==> config.mk <==
export PLATFORM = ihp-sg13g2
export DESIGN_NAME = ttoggle_sequencer_flat
export DESIGN_NICKNAME = d
export VERILOG_FILES = /design/src/rtl/ttoggle_sequencer_pkg.sv /design/src/rtl/ttoggle_sequencer_if.sv /design/src/rtl/ttoggle_sequencer_period_timer.sv /design/src/rtl/ttoggle_sequencer.sv /design/src/flat_wrapper.sv
export SDC_FILE = /design/constraint.sdc
export NUM_CORES = 1
export LEC_CHECK = 0
export ABC_CLOCK_PERIOD_IN_PS = 1940
export BUFFER_PORTS_ARGS = -buffer_cell sg13g2_buf_4
export CELL_PAD_IN_SITES_DETAIL_PLACEMENT = 0
export CELL_PAD_IN_SITES_GLOBAL_PLACEMENT = 1
export CORE_AREA = 25 25 109 112
export DETAILED_ROUTE_END_ITERATION = 10
export DIE_AREA = 0 0 134 137
export PLACE_DENSITY = 0.85
export SLEW_MARGIN = 20
export SYNTH_ARGS = -nofsm -noshare
export SYNTH_HDL_FRONTEND = slang
export SYNTH_HIERARCHICAL = 1
export SYNTH_SLANG_ARGS = --single-unit
==> constraint.sdc <==
create_clock -name clk -period 1.94 [get_ports clk]
set_clock_uncertainty 0.1 [all_clocks]
set_input_delay 0.388 -clock clk [delete_from_list [all_inputs] [get_ports clk]]
set_output_delay 0.388 -clock clk [all_outputs]
set_load 0.005 [all_outputs]
==> src/rtl/ttoggle_sequencer_pkg.sv <==
// rtl/ttoggle_sequencer_pkg.sv - shared state encoding and default widths
package ttoggle_sequencer_pkg;

  localparam int DEF_W_CNT = 8;
  localparam int DEF_W_PER = 8;

  typedef enum logic {
    ST_IDLE = 1'b0,
    ST_RUN  = 1'b1
  } state_e;

endpackage

==> src/rtl/ttoggle_sequencer_if.sv <==
// rtl/ttoggle_sequencer_if.sv - host command / trigger status bundle
interface ttoggle_sequencer_if #(
  parameter int W_CNT = ttoggle_sequencer_pkg::DEF_W_CNT,
  parameter int W_PER = ttoggle_sequencer_pkg::DEF_W_PER
);
  logic             start;
  logic [W_CNT-1:0] count;
  logic [W_PER-1:0] period;
  logic             abort;
  logic             T;
  logic             Q;
  logic             nQ;
  logic             busy;
  logic             done;
  logic [W_CNT-1:0] remaining;

  modport master (
    output start, count, period, abort,
    input  T, Q, nQ, busy, done, remaining
  );

  modport slave (
    input  start, count, period, abort,
    output T, Q, nQ, busy, done, remaining
  );
endinterface

==> src/rtl/ttoggle_sequencer_period_timer.sv <==
// rtl/ttoggle_sequencer_period_timer.sv - loadable down-counter with zero flag
module ttoggle_sequencer_period_timer #(
  parameter int W = ttoggle_sequencer_pkg::DEF_W_PER
) (
  input  logic         i_clk,
  input  logic         i_rst,
  input  logic         i_load,
  input  logic [W-1:0] i_load_val,
  input  logic         i_en,
  output logic         o_zero
);
  logic [W-1:0] r_cnt;

  // load beats decrement so a strobe cycle can rearm the spacing
  always_ff @(posedge i_clk) begin
    if (i_rst) begin
      r_cnt <= '0;
    end else if (i_load) begin
      r_cnt <= i_load_val;
    end else if (i_en && !o_zero) begin
      r_cnt <= r_cnt - 1'b1;
    end
  end

  assign o_zero = (r_cnt == '0);
endmodule

==> src/rtl/ttoggle_sequencer.sv <==
// rtl/ttoggle_sequencer.sv - burst sequencer driving a T trigger, with Q/nQ state
module ttoggle_sequencer #(
  parameter int W_CNT = ttoggle_sequencer_pkg::DEF_W_CNT,
  parameter int W_PER = ttoggle_sequencer_pkg::DEF_W_PER
) (
  input logic               clk,
  input logic               rst,
  ttoggle_sequencer_if.slave bus
);
  import ttoggle_sequencer_pkg::*;

  state_e           r_state;
  state_e           w_next_state;
  logic             r_q;
  logic             r_done;
  logic [W_CNT-1:0] r_remaining;
  logic [W_PER-1:0] r_per;

  logic             w_t;
  logic             w_accept;
  logic             w_zero_cmd;
  logic             w_last;
  logic             w_abort_run;
  logic             w_load;
  logic [W_PER-1:0] w_load_val;
  logic             w_tmr_en;
  logic             w_tmr_zero;

  ttoggle_sequencer_period_timer #(.W(W_PER)) u_period_timer (
    .i_clk      (clk),
    .i_rst      (rst),
    .i_load     (w_load),
    .i_load_val (w_load_val),
    .i_en       (w_tmr_en),
    .o_zero     (w_tmr_zero)
  );

  always_comb begin
    w_next_state = r_state;
    w_t          = 1'b0;
    w_accept     = 1'b0;
    w_zero_cmd   = 1'b0;
    w_last       = 1'b0;
    w_abort_run  = 1'b0;
    w_load       = 1'b0;
    w_load_val   = r_per;
    w_tmr_en     = 1'b0;
    case (r_state)
      ST_IDLE: begin
        // abort in the same cycle drops the command entirely
        if (bus.start && !bus.abort) begin
          if (bus.count != '0) begin
            w_accept     = 1'b1;
            w_load       = 1'b1;
            w_load_val   = bus.period;
            w_next_state = ST_RUN;
          end else begin
            w_zero_cmd = 1'b1;
          end
        end
      end
      ST_RUN: begin
        if (bus.abort) begin
          w_abort_run  = 1'b1;
          w_next_state = ST_IDLE;
        end else if (w_tmr_zero) begin
          w_t    = 1'b1;
          w_load = 1'b1;
          if (r_remaining == W_CNT'(1)) begin
            w_last       = 1'b1;
            w_next_state = ST_IDLE;
          end
        end else begin
          w_tmr_en = 1'b1;
        end
      end
      default: w_next_state = ST_IDLE;
    endcase
  end

  always_ff @(posedge clk) begin
    if (rst) begin
      r_state     <= ST_IDLE;
      r_q         <= 1'b0;
      r_done      <= 1'b0;
      r_remaining <= '0;
      r_per       <= '0;
    end else begin
      r_state <= w_next_state;
      r_done  <= w_last || w_zero_cmd;
      if (w_accept) begin
        r_remaining <= bus.count;
        r_per       <= bus.period;
      end else if (w_abort_run) begin
        r_remaining <= '0;
      end else if (w_t) begin
        r_remaining <= r_remaining - 1'b1;
      end
      if (w_t) begin
        r_q <= ~r_q;
      end
    end
  end

  assign bus.T         = w_t;
  assign bus.Q         = r_q;
  assign bus.nQ        = ~r_q;
  assign bus.busy      = (r_state == ST_RUN);
  assign bus.done      = r_done;
  assign bus.remaining = r_remaining;
endmodule

==> src/flat_wrapper.sv <==
// flat-port wrapper written by rule: the top's interface ports become plain ports
module ttoggle_sequencer_flat import ttoggle_sequencer_pkg::*;
#(
  parameter int W_CNT = ttoggle_sequencer_pkg::DEF_W_CNT,
  parameter int W_PER = ttoggle_sequencer_pkg::DEF_W_PER
)
  (clk, rst, bus_start, bus_count, bus_period, bus_abort, bus_T, bus_Q, bus_nQ, bus_busy, bus_done, bus_remaining);
  ttoggle_sequencer_if #(.W_CNT(W_CNT), .W_PER(W_PER)) bus_i ();
  input logic clk;
  input logic rst;
  input wire logic [$bits(bus_i.start)-1:0] bus_start;
  input wire logic [$bits(bus_i.count)-1:0] bus_count;
  input wire logic [$bits(bus_i.period)-1:0] bus_period;
  input wire logic [$bits(bus_i.abort)-1:0] bus_abort;
  output wire logic [$bits(bus_i.T)-1:0] bus_T;
  output wire logic [$bits(bus_i.Q)-1:0] bus_Q;
  output wire logic [$bits(bus_i.nQ)-1:0] bus_nQ;
  output wire logic [$bits(bus_i.busy)-1:0] bus_busy;
  output wire logic [$bits(bus_i.done)-1:0] bus_done;
  output wire logic [$bits(bus_i.remaining)-1:0] bus_remaining;
  assign bus_i.start = bus_start;
  assign bus_i.count = bus_count;
  assign bus_i.period = bus_period;
  assign bus_i.abort = bus_abort;
  assign bus_T = bus_i.T;
  assign bus_Q = bus_i.Q;
  assign bus_nQ = bus_i.nQ;
  assign bus_busy = bus_i.busy;
  assign bus_done = bus_i.done;
  assign bus_remaining = bus_i.remaining;
  ttoggle_sequencer #(.W_CNT(W_CNT), .W_PER(W_PER)) u_core (.clk(clk), .rst(rst), .bus(bus_i));
endmodule
Yosys cells after proc, flatten, opt, wreduce, memory -nomap -nowiden
Index checks and enable logic that the tools add are counted.
{"block": "word_totals", "regBits": 27, "inputBits": 20, "output_inout_bits": 13, "wordCells": 51}
{"block": "classes", "n_addsub": 2, "n_eq_ne": 1, "n_mux": 31, "n_bitwise": 2, "n_reduce_logical": 9}
{"operator": "8-bit 2-to-1 mux", "count": 8}
{"operator": "1-bit 2-to-1 mux", "count": 21}
{"operator": "8-bit by 1-bit subtractor with 8-bit output, second input constant", "count": 2}
{"operator": "8-bit by 1-bit equality test with 1-bit output, second input constant", "count": 1}
{"operator": "8-bit zero test", "count": 1}
{"operator": "8-bit nonzero test", "count": 1}
{"operator": "1-bit case mux with 2 select lines", "count": 2}
{"operator": "3-bit nonzero test", "count": 1}
{"operator": "1-bit logical AND", "count": 2}
{"operator": "1-bit zero test", "count": 2}
{"operator": "1-bit NOT", "count": 2}
{"operator": "2-bit nonzero test", "count": 1}
{"operator": "1-bit logical OR", "count": 1}

Depth between registers and ports, before layout
Gate-level depths: netlist of the first run.
{"block": "depth", "depth_word": 7, "mapped_depth": 10, "depth_no_buf": 9}

Hierarchy
The synthesis of the first run kept the hierarchy.
{"mod": "ttoggle_sequencer", "instances": 1, "cells_each": 124, "area_per_inst_um2": 2106.3}
{"mod": "ttoggle_sequencer_period_timer", "instances": 1, "cells_each": 63, "area_per_inst_um2": 912.6}

Least setup slack after synthesis of the first run
No wires, ideal clock.
{"block": "synth_path", "kind": "register to register", "startpoint": "reg u_core.u_period_timer.r_cnt[3]", "endpoint": "reg u_core.u_period_timer.r_cnt[6]", "setup_time_ps": 117, "arrival_time_ps": 1312, "t_required_ps": 1723, "slack_ps": 411, "path_stages_with_launch": 9, "path_buffers": 1, "synth_period_minus_slack_ps": 1529, "path_cell_list": "dfrbpq_1 -> nor2_2 -> nand4_1 -> nor2_1 -> nand2_1 -> nand2_1 -> buf_1 -> and3_1 -> a21o_1"}
{"block": "synth_via", "word_cells_on_any_way": 13}
{"element": "start, declared", "line": "ttoggle_sequencer_period_timer.sv:12", "rtl": "logic [W-1:0] r_cnt;"}
{"element": "start signal, assigned", "line": "ttoggle_sequencer_period_timer.sv:19", "rtl": "r_cnt <= i_load_val;"}
{"element": "start signal, assigned", "line": "ttoggle_sequencer_period_timer.sv:21", "rtl": "r_cnt <= r_cnt - 1'b1;"}
{"element": "8-bit zero test *", "line": "ttoggle_sequencer_period_timer.sv:25", "rtl": "assign o_zero = (r_cnt == '0);"}
{"element": "named net u_core.w_tmr_zero", "line": "ttoggle_sequencer.sv:27", "rtl": "logic w_tmr_zero;"}
{"element": "1-bit 2-to-1 mux *", "line": "ttoggle_sequencer.sv:66", "rtl": "end else if (w_tmr_zero) begin"}
{"element": "1-bit 2-to-1 mux *", "line": "ttoggle_sequencer.sv:63", "rtl": "if (bus.abort) begin"}
{"element": "1-bit case mux with 2 select lines *", "line": "ttoggle_sequencer.sv:48", "rtl": "case (r_state)"}
{"element": "named net u_core.w_load", "line": "ttoggle_sequencer.sv:24", "rtl": "logic w_load;"}
{"element": "8-bit 2-to-1 mux / 2-bit nonzero test (equally long branches)"}
Mark *: on every way through the listed nets, which the timed path passes. The rest lies on a longest branch. The select of a mux whose other input is x is not followed.
A chain may end at the register's enable or synchronous reset.

Final worst setup path of the first run
{"block": "layout_path", "startpoint": "reg u_core.u_period_timer.r_cnt[3]", "endpoint": "out bus_T"}
{"block": "layout_via", "elab_chain_len": 4}
{"element": "8-bit zero test", "line": "ttoggle_sequencer_period_timer.sv:25"}
{"element": "named net u_core.w_tmr_zero", "line": "ttoggle_sequencer.sv:27"}
{"element": "1-bit 2-to-1 mux", "line": "ttoggle_sequencer.sv:66"}
{"element": "1-bit 2-to-1 mux", "line": "ttoggle_sequencer.sv:63"}
{"element": "1-bit 2-to-1 mux", "line": "ttoggle_sequencer.sv:48"}
{"element": "end, declared", "line": "flat_wrapper.sv:15", "rtl": "output wire logic [$bits(bus_i.T)-1:0] bus_T;"}
The timed path passes the listed nets, and every way through them passes these cells.

==> impl_metrics.ini, run 1 <==
[logic_synthesis]
yosys.area.top_type = dfrbpq_1
synth_area_um2 = 3020
synth-seq-cells = 27
avgSynthCellArea_um2 = 16.1
synth_area_leaders = dfrbpq_1, mux2_1, nor4_2, a21oi_1, nor2_1
synth_top_area_frac = 0.438
synthCells = 187
synth_cell_types = 31
synthFlopType = dfrbpq_1
yosysSeqAreaShare = 0.438
synth-warning-count = 5

[critical_path]
crit_fanout = 6
end_kind = output port
r2r_cells = 9
r2r-end = u_core/u_period_timer/r_cnt[1]$_SDFFE_PP0P_
r2r_slack_ps = 320
cp-endpoint = bus_T
crit_type = reg2out
startpoint_type = flop
cp.arrival_ps = 1270
r2r-start = u_core/u_period_timer/r_cnt[3]$_SDFFE_PP0P_
critPathLaunch = u_core/u_period_timer/r_cnt[3]$_SDFFE_PP0P_
crit_required_ps = 1450

[clock_network]
cts.clk_slew.worst_paths_ps = 50
cts_tree = built
holdBufCountCts = 0
htree_levels = 2
clock_latency_ps = 200
cts_resized = 0
clock_sinks = 27
cts_buffers = 5
clk_path_buf_depth = 2
cts_setup_buffers = 0
root_buffer = buf_4

[finish]
n_antenna_cell = 0
drive_gt1_frac = 0.207
fin_cells = 256
num-nets-final = 277
n_fill_cell = 410
area_delta_synth_final_pct = 23.8

[timing]
layout_min_cycle_time_ps = 1760
maxSlewViolCount = 0
fmax_mhz = 569
maxSlewHeadroom = 0.864
finalSetupViolations = 0
timing.setup.tns_ps = 0
finalCritPeriodShare = 0.906
hold_viol = 0
rsz0062_at_grt = false
tightest_slew_ps = 342
drv_fanout = 0

[worst_hold_path]
hold_start = rst
hp-class = in2reg

[routing]
ant_nets = 0
drt_iter0_drc = 91
via_count = 1497
wl_per_cell_um = 23.1
wl_metal4_um = 105
avgViaCountPerCell = 5.85
metal3_length_um = 2600
drc = 0
metal2_length_um = 3200
firstDrtPassIters = 4
routed_wl_um = 5910

[flow_run]
cap_viol_max_count = 0

[floorplanning]
n_tap_cell = 0
start_util = 0.435
io_pins = 33
die_w_um = 134
die_height_um = 137
core-area_um2 = 6950
die_area_um2 = 18400
rows = 22

[grt]
grt_util_all_layers = 0.0455
grt_max_degree = 9
grt_pass1_wl_um = 9480
grt_pass1_vias = 1503
antenna_found_initial = 0
gr-total-overflow = 0

[place]
dp_hpwl_um = 4720
port_buffers = 32
dp.cells = 250
gp_congestion = 0.475

[outcome]
outcome = complete, no violations

[power]
vdd_drop_max_uv = 2150
leakagePower_uw = 0.216
powerDensity_nw_per_um2 = 336
-- Yosys cell counts, drive strengths merged (5+ instances only) --
cell type and number:
nand2b 6, a221oi 5, a21oi 16, a21o 6, nor3 5, nand4 7
and2 12, nor4 9, and3 5, mux2 9, dfrbpq 27, nand2 10
inv 14, nor2 20, a22oi 8, o21ai 10, buf 6
-- power breakdown --
| part | internal, µW | switching (µW) |
|---|---|---|
| registers | 797 | 22.9 |
| clock network | 97.1 | 120 |
| logic | 103 | 114 |
-- state kept, by name (all words and copies together), names as in the netlist --
register and cells:
u_core/r_per 8, u_core/bus.remaining 8, u_core/bus.done 1, u_core/u_period_timer/r_cnt 8, u_core/bus.Q 1, u_core/bus.busy 1
-- layer usage --
| metal | up-vias | track usage | part of all wire |
|---|---|---|---|
| Metal5 | - | 0 | 0 |
| Metal4 | 0 | 0 | 0.018 |
| Metal3 | 26 | 0.0711 | 0.44 |
| Metal2 | 673 | 0.115 | 0.54 |
| Metal1 | 798 | - | - |
-- stage by stage --
step / hold WS, ps / setup WS (ps) / area, µm² / util / total power (µW)
4_1_cts: 235 / 155 / 3740 / 0.538 / 1260
6_report: 242 / 182 / 3740 / 0.538 / 1250
3_5_place_dp: 226 / 296 / 3660 / 0.527 / 1050
2_1_floorplan: 211 / 411 / 3200 / - / 965
3_3_place_gp: 231 / 326 / 3660 / 0.527 / 1050
5_1_grt: 228 / 33.3 / 3740 / 0.538 / 1310
-- worst min-delay path by stage --
stage                                             endpoint  slack, ps  cells past startpoint
6_report       u_core/u_period_timer/r_cnt[7]$_SDFFE_PP0P_        240                      2
5_1_grt        u_core/u_period_timer/r_cnt[7]$_SDFFE_PP0P_        230                      2
4_1_cts        u_core/u_period_timer/r_cnt[7]$_SDFFE_PP0P_        240                      2
3_5_place_dp                     u_core/bus.Q$_SDFFE_PP0P_        230                      2
3_3_place_gp                     u_core/bus.Q$_SDFFE_PP0P_        230                      2
2_1_floorplan         u_core/bus.remaining[4]$_SDFFE_PP0P_        210                      2
-- worst max-delay path, cell delays in order, from the launching register on --
cell and delay [ps]:
dfrbpq_1 210, nor2_2 130, nand4_1 180, nor2_1 170
nand2_1 170, inv_2 100, buf_4 120
-- final cells by class --
class / instances / area, µm² / area share
Tie cell: 27 / 196 / 0.0524
Timing Repair Buffer: 44 / 559 / 0.150
Multi-Input combinational cell: 138 / 1500 / 0.402
Sequential cell: 27 / 1320 / 0.354
Inverter: 14 / 79.8 / 0.0214
Clock buffer: 5 / 72.6 / 0.0194
Clock inverter: 1 / 5.44 / 0.00146
-- cell families (layout without fill, tap and decap cells) --
kind of cell / count (synthesis) / after routing / share of synthesized area
AO/OA/AOI/OAI: 45 / 45 / 0.156
XOR/XNOR: 1 / 1 / 0.00481
buffers and inverters: 20 / 64 / 0.0595
flip-flops: 27 / 27 / 0.438
multiplexers: 9 / 9 / 0.0541
other: 2 / 27 / 0.00481
AND/OR/NAND/NOR: 83 / 83 / 0.282
-- layout by cell type, fill, tap and decap left out, drive strengths merged, types with 9 or more instances in the layout --
cell    Yosys  layout
buf         6      49
dfrbpq     27      27
tiehi       2      27
nor2       20      20
a21oi      16      16
inv        14      15
and2       12      12
o21ai      10      10
nand2      10      10
mux2        9       9
nor4        9       9
Note: power is estimated with default switching activity, not from simulation.
==> inputs of run 2 (changes only) <==
ABC_CLOCK_PERIOD_IN_PS = 1600   (was 1940)
CORE_AREA = 25 25 113 116   (was 25 25 109 112)
DIE_AREA = 0 0 138 141   (was 0 0 134 137)
PLACE_DENSITY = 0.82   (was 0.85)
clock period = 1.6 ns   (was 1.94 ns; I/O delays follow)
==> run 2 against run 1 <==
Compared with the run above:
- first-iteration DRC count grew 1.1%
- via count increased by 4.1%
- sequential power up 21%
- design area is 1.9% higher
- largest cell class unchanged
==> impl_metrics.ini, run 2 (synthesis gave the netlist of run 1 again) <==
[finish]
n_antenna_cell = 0
drive_gt1_frac = 0.211
final_common_cell = buf_4
layout_common_cells = buf_4, dfrbpq_1, tiehi
num-nets-final = 286
fin_area_um2 = 3810
area_delta_synth_final_pct = 26.2
utilization = 0.502
fin_cells = 265

[clock_network]
cts.clk_slew.worst_paths_ps = 50
root_buffer = buf_4
clock_latency_ps = 200
holdBufCountCts = 0
clk_path_buf_depth = 2
htree_levels = 2
cts_tree = built
clock_sinks = 27
cts_buffers = 5

[floorplanning]
rows = 23
die_height_um = 141
die_area_um2 = 19500
die_w_um = 138
core-area_um2 = 7600
io_pins = 33
n_tap_cell = 0
start_util = 0.398

[place]
gp_congestion = 0.478
port_buffers = 32
dp_hpwl_um = 4990
dp.cells = 257
place_area_um2 = 3710

[routing]
ant_nets = 0
wl_per_cell_um = 23.6
firstDrtPassIters = 4
routed_wl_um = 6240
top_layer_used = Metal5
wl_metal4_um = 178
avgViaCountPerCell = 5.88
drc = 0
via_count = 1558
metal3_length_um = 2740
drt_iter0_drc = 92
metal2_length_um = 3320

[power]
leakagePower_uw = 0.255
vdd_drop_max_uv = 2180
powerDensity_nw_per_um2 = 404

[grt]
grt_pass1_vias = 1610
gr-total-overflow = 0
grt_pass1_wl_um = 9920
grt_max_degree = 9
antenna_found_initial = 0
grt_util_all_layers = 0.0450

[critical_path]
crit_required_ps = 1570
crit_fanout = 5
end_kind = flop
r2r_slack_ps = 120
crit_type = reg2reg
cp.arrival_ps = 1440
startpoint_type = flop

[timing]
finalSetupViolations = 0
finalCritPeriodShare = 0.925
fmax_mhz = 676
rsz0062_at_grt = true
maxSlewHeadroom = 0.862
maxSlewViolCount = 0
layout_min_cycle_time_ps = 1480
drv_fanout = 0
tightest_slew_ps = 346
hold_viol = 0

[worst_hold_path]
hp-class = in2reg

[outcome]
outcome = complete, no violations

[flow_run]
cap_viol_max_count = 0
==> run 2: per-stage QoR <==
step | setup TNS, ps | hold WS [ps] | setup slack [ps] | power (µW)
2_1_floorplan | 0 | 211 | 70.9 | 1170
5_1_grt | -11.1 | 168 | -11.1 | 1610
4_1_cts | 0 | 164 | 24.6 | 1550
3_3_place_gp | 0 | 226 | 63.9 | 1280
3_5_place_dp | 0 | 235 | 77.9 | 1280
6_report | 0 | 172 | 121 | 1540
==> run 2: layer usage <==
metal   GRT usage  vias to the layer above
Metal5          0                        -
Metal4          0                        2
Metal3     0.0706                       38
Metal2      0.115                      699
Metal1          -                      819
==> run 2: what timing repair did <==
item | CTS | global route
setup endpoints to repair | 0 | 3
gates resized for setup | 0 | 3
setup buffers | 0 | 2
==> run 2: worst max-delay path: stages (launching register included) <==
cell and delay [ps]:
dfrbpq_1 210, nor2_2 70, nand4_1 150, nor2_1 120
buf_1 110, o21ai_1 130, nand2b_1 120, a22oi_1 110
a21oi_1 90, nor4_1 130
==> run 2: area by class of cell <==
class / instances / area [µm²]
multi-input combinational: 138 / 1510
fill: 446 / 3780
clock buffer: 5 / 72.6
inverter: 14 / 83.5
timing repair buffer: 53 / 621
tie: 27 / 196
clock inverter: 1 / 5.44
sequential: 27 / 1320
==> run 2: report_power, final <==
part / total [µW] / internal (µW) / switching (µW)
Clock: 270 / 118 / 152
Combinational: 274 / 132 / 143
Sequential: 994 / 966 / 28.3
==> run 2: worst paths after layout <==
| kind | startpoint | depth (start not counted) | endpoint |
|---|---|---|---|
| setup / recovery | u_core/u_period_timer/r_cnt[1]$_SDFFE_PP0P_ | 9 | u_core/bus.remaining[3]$_SDFFE_PP0P_ |
| hold / removal | rst | 2 | u_core/u_period_timer/r_cnt[7]$_SDFFE_PP0P_ |
| setup reg to reg | u_core/u_period_timer/r_cnt[1]$_SDFFE_PP0P_ | 9 | u_core/bus.remaining[3]$_SDFFE_PP0P_ |
| hold reg to reg | u_core/bus.Q$_SDFFE_PP0P_ | 2 | u_core/bus.Q$_SDFFE_PP0P_ |
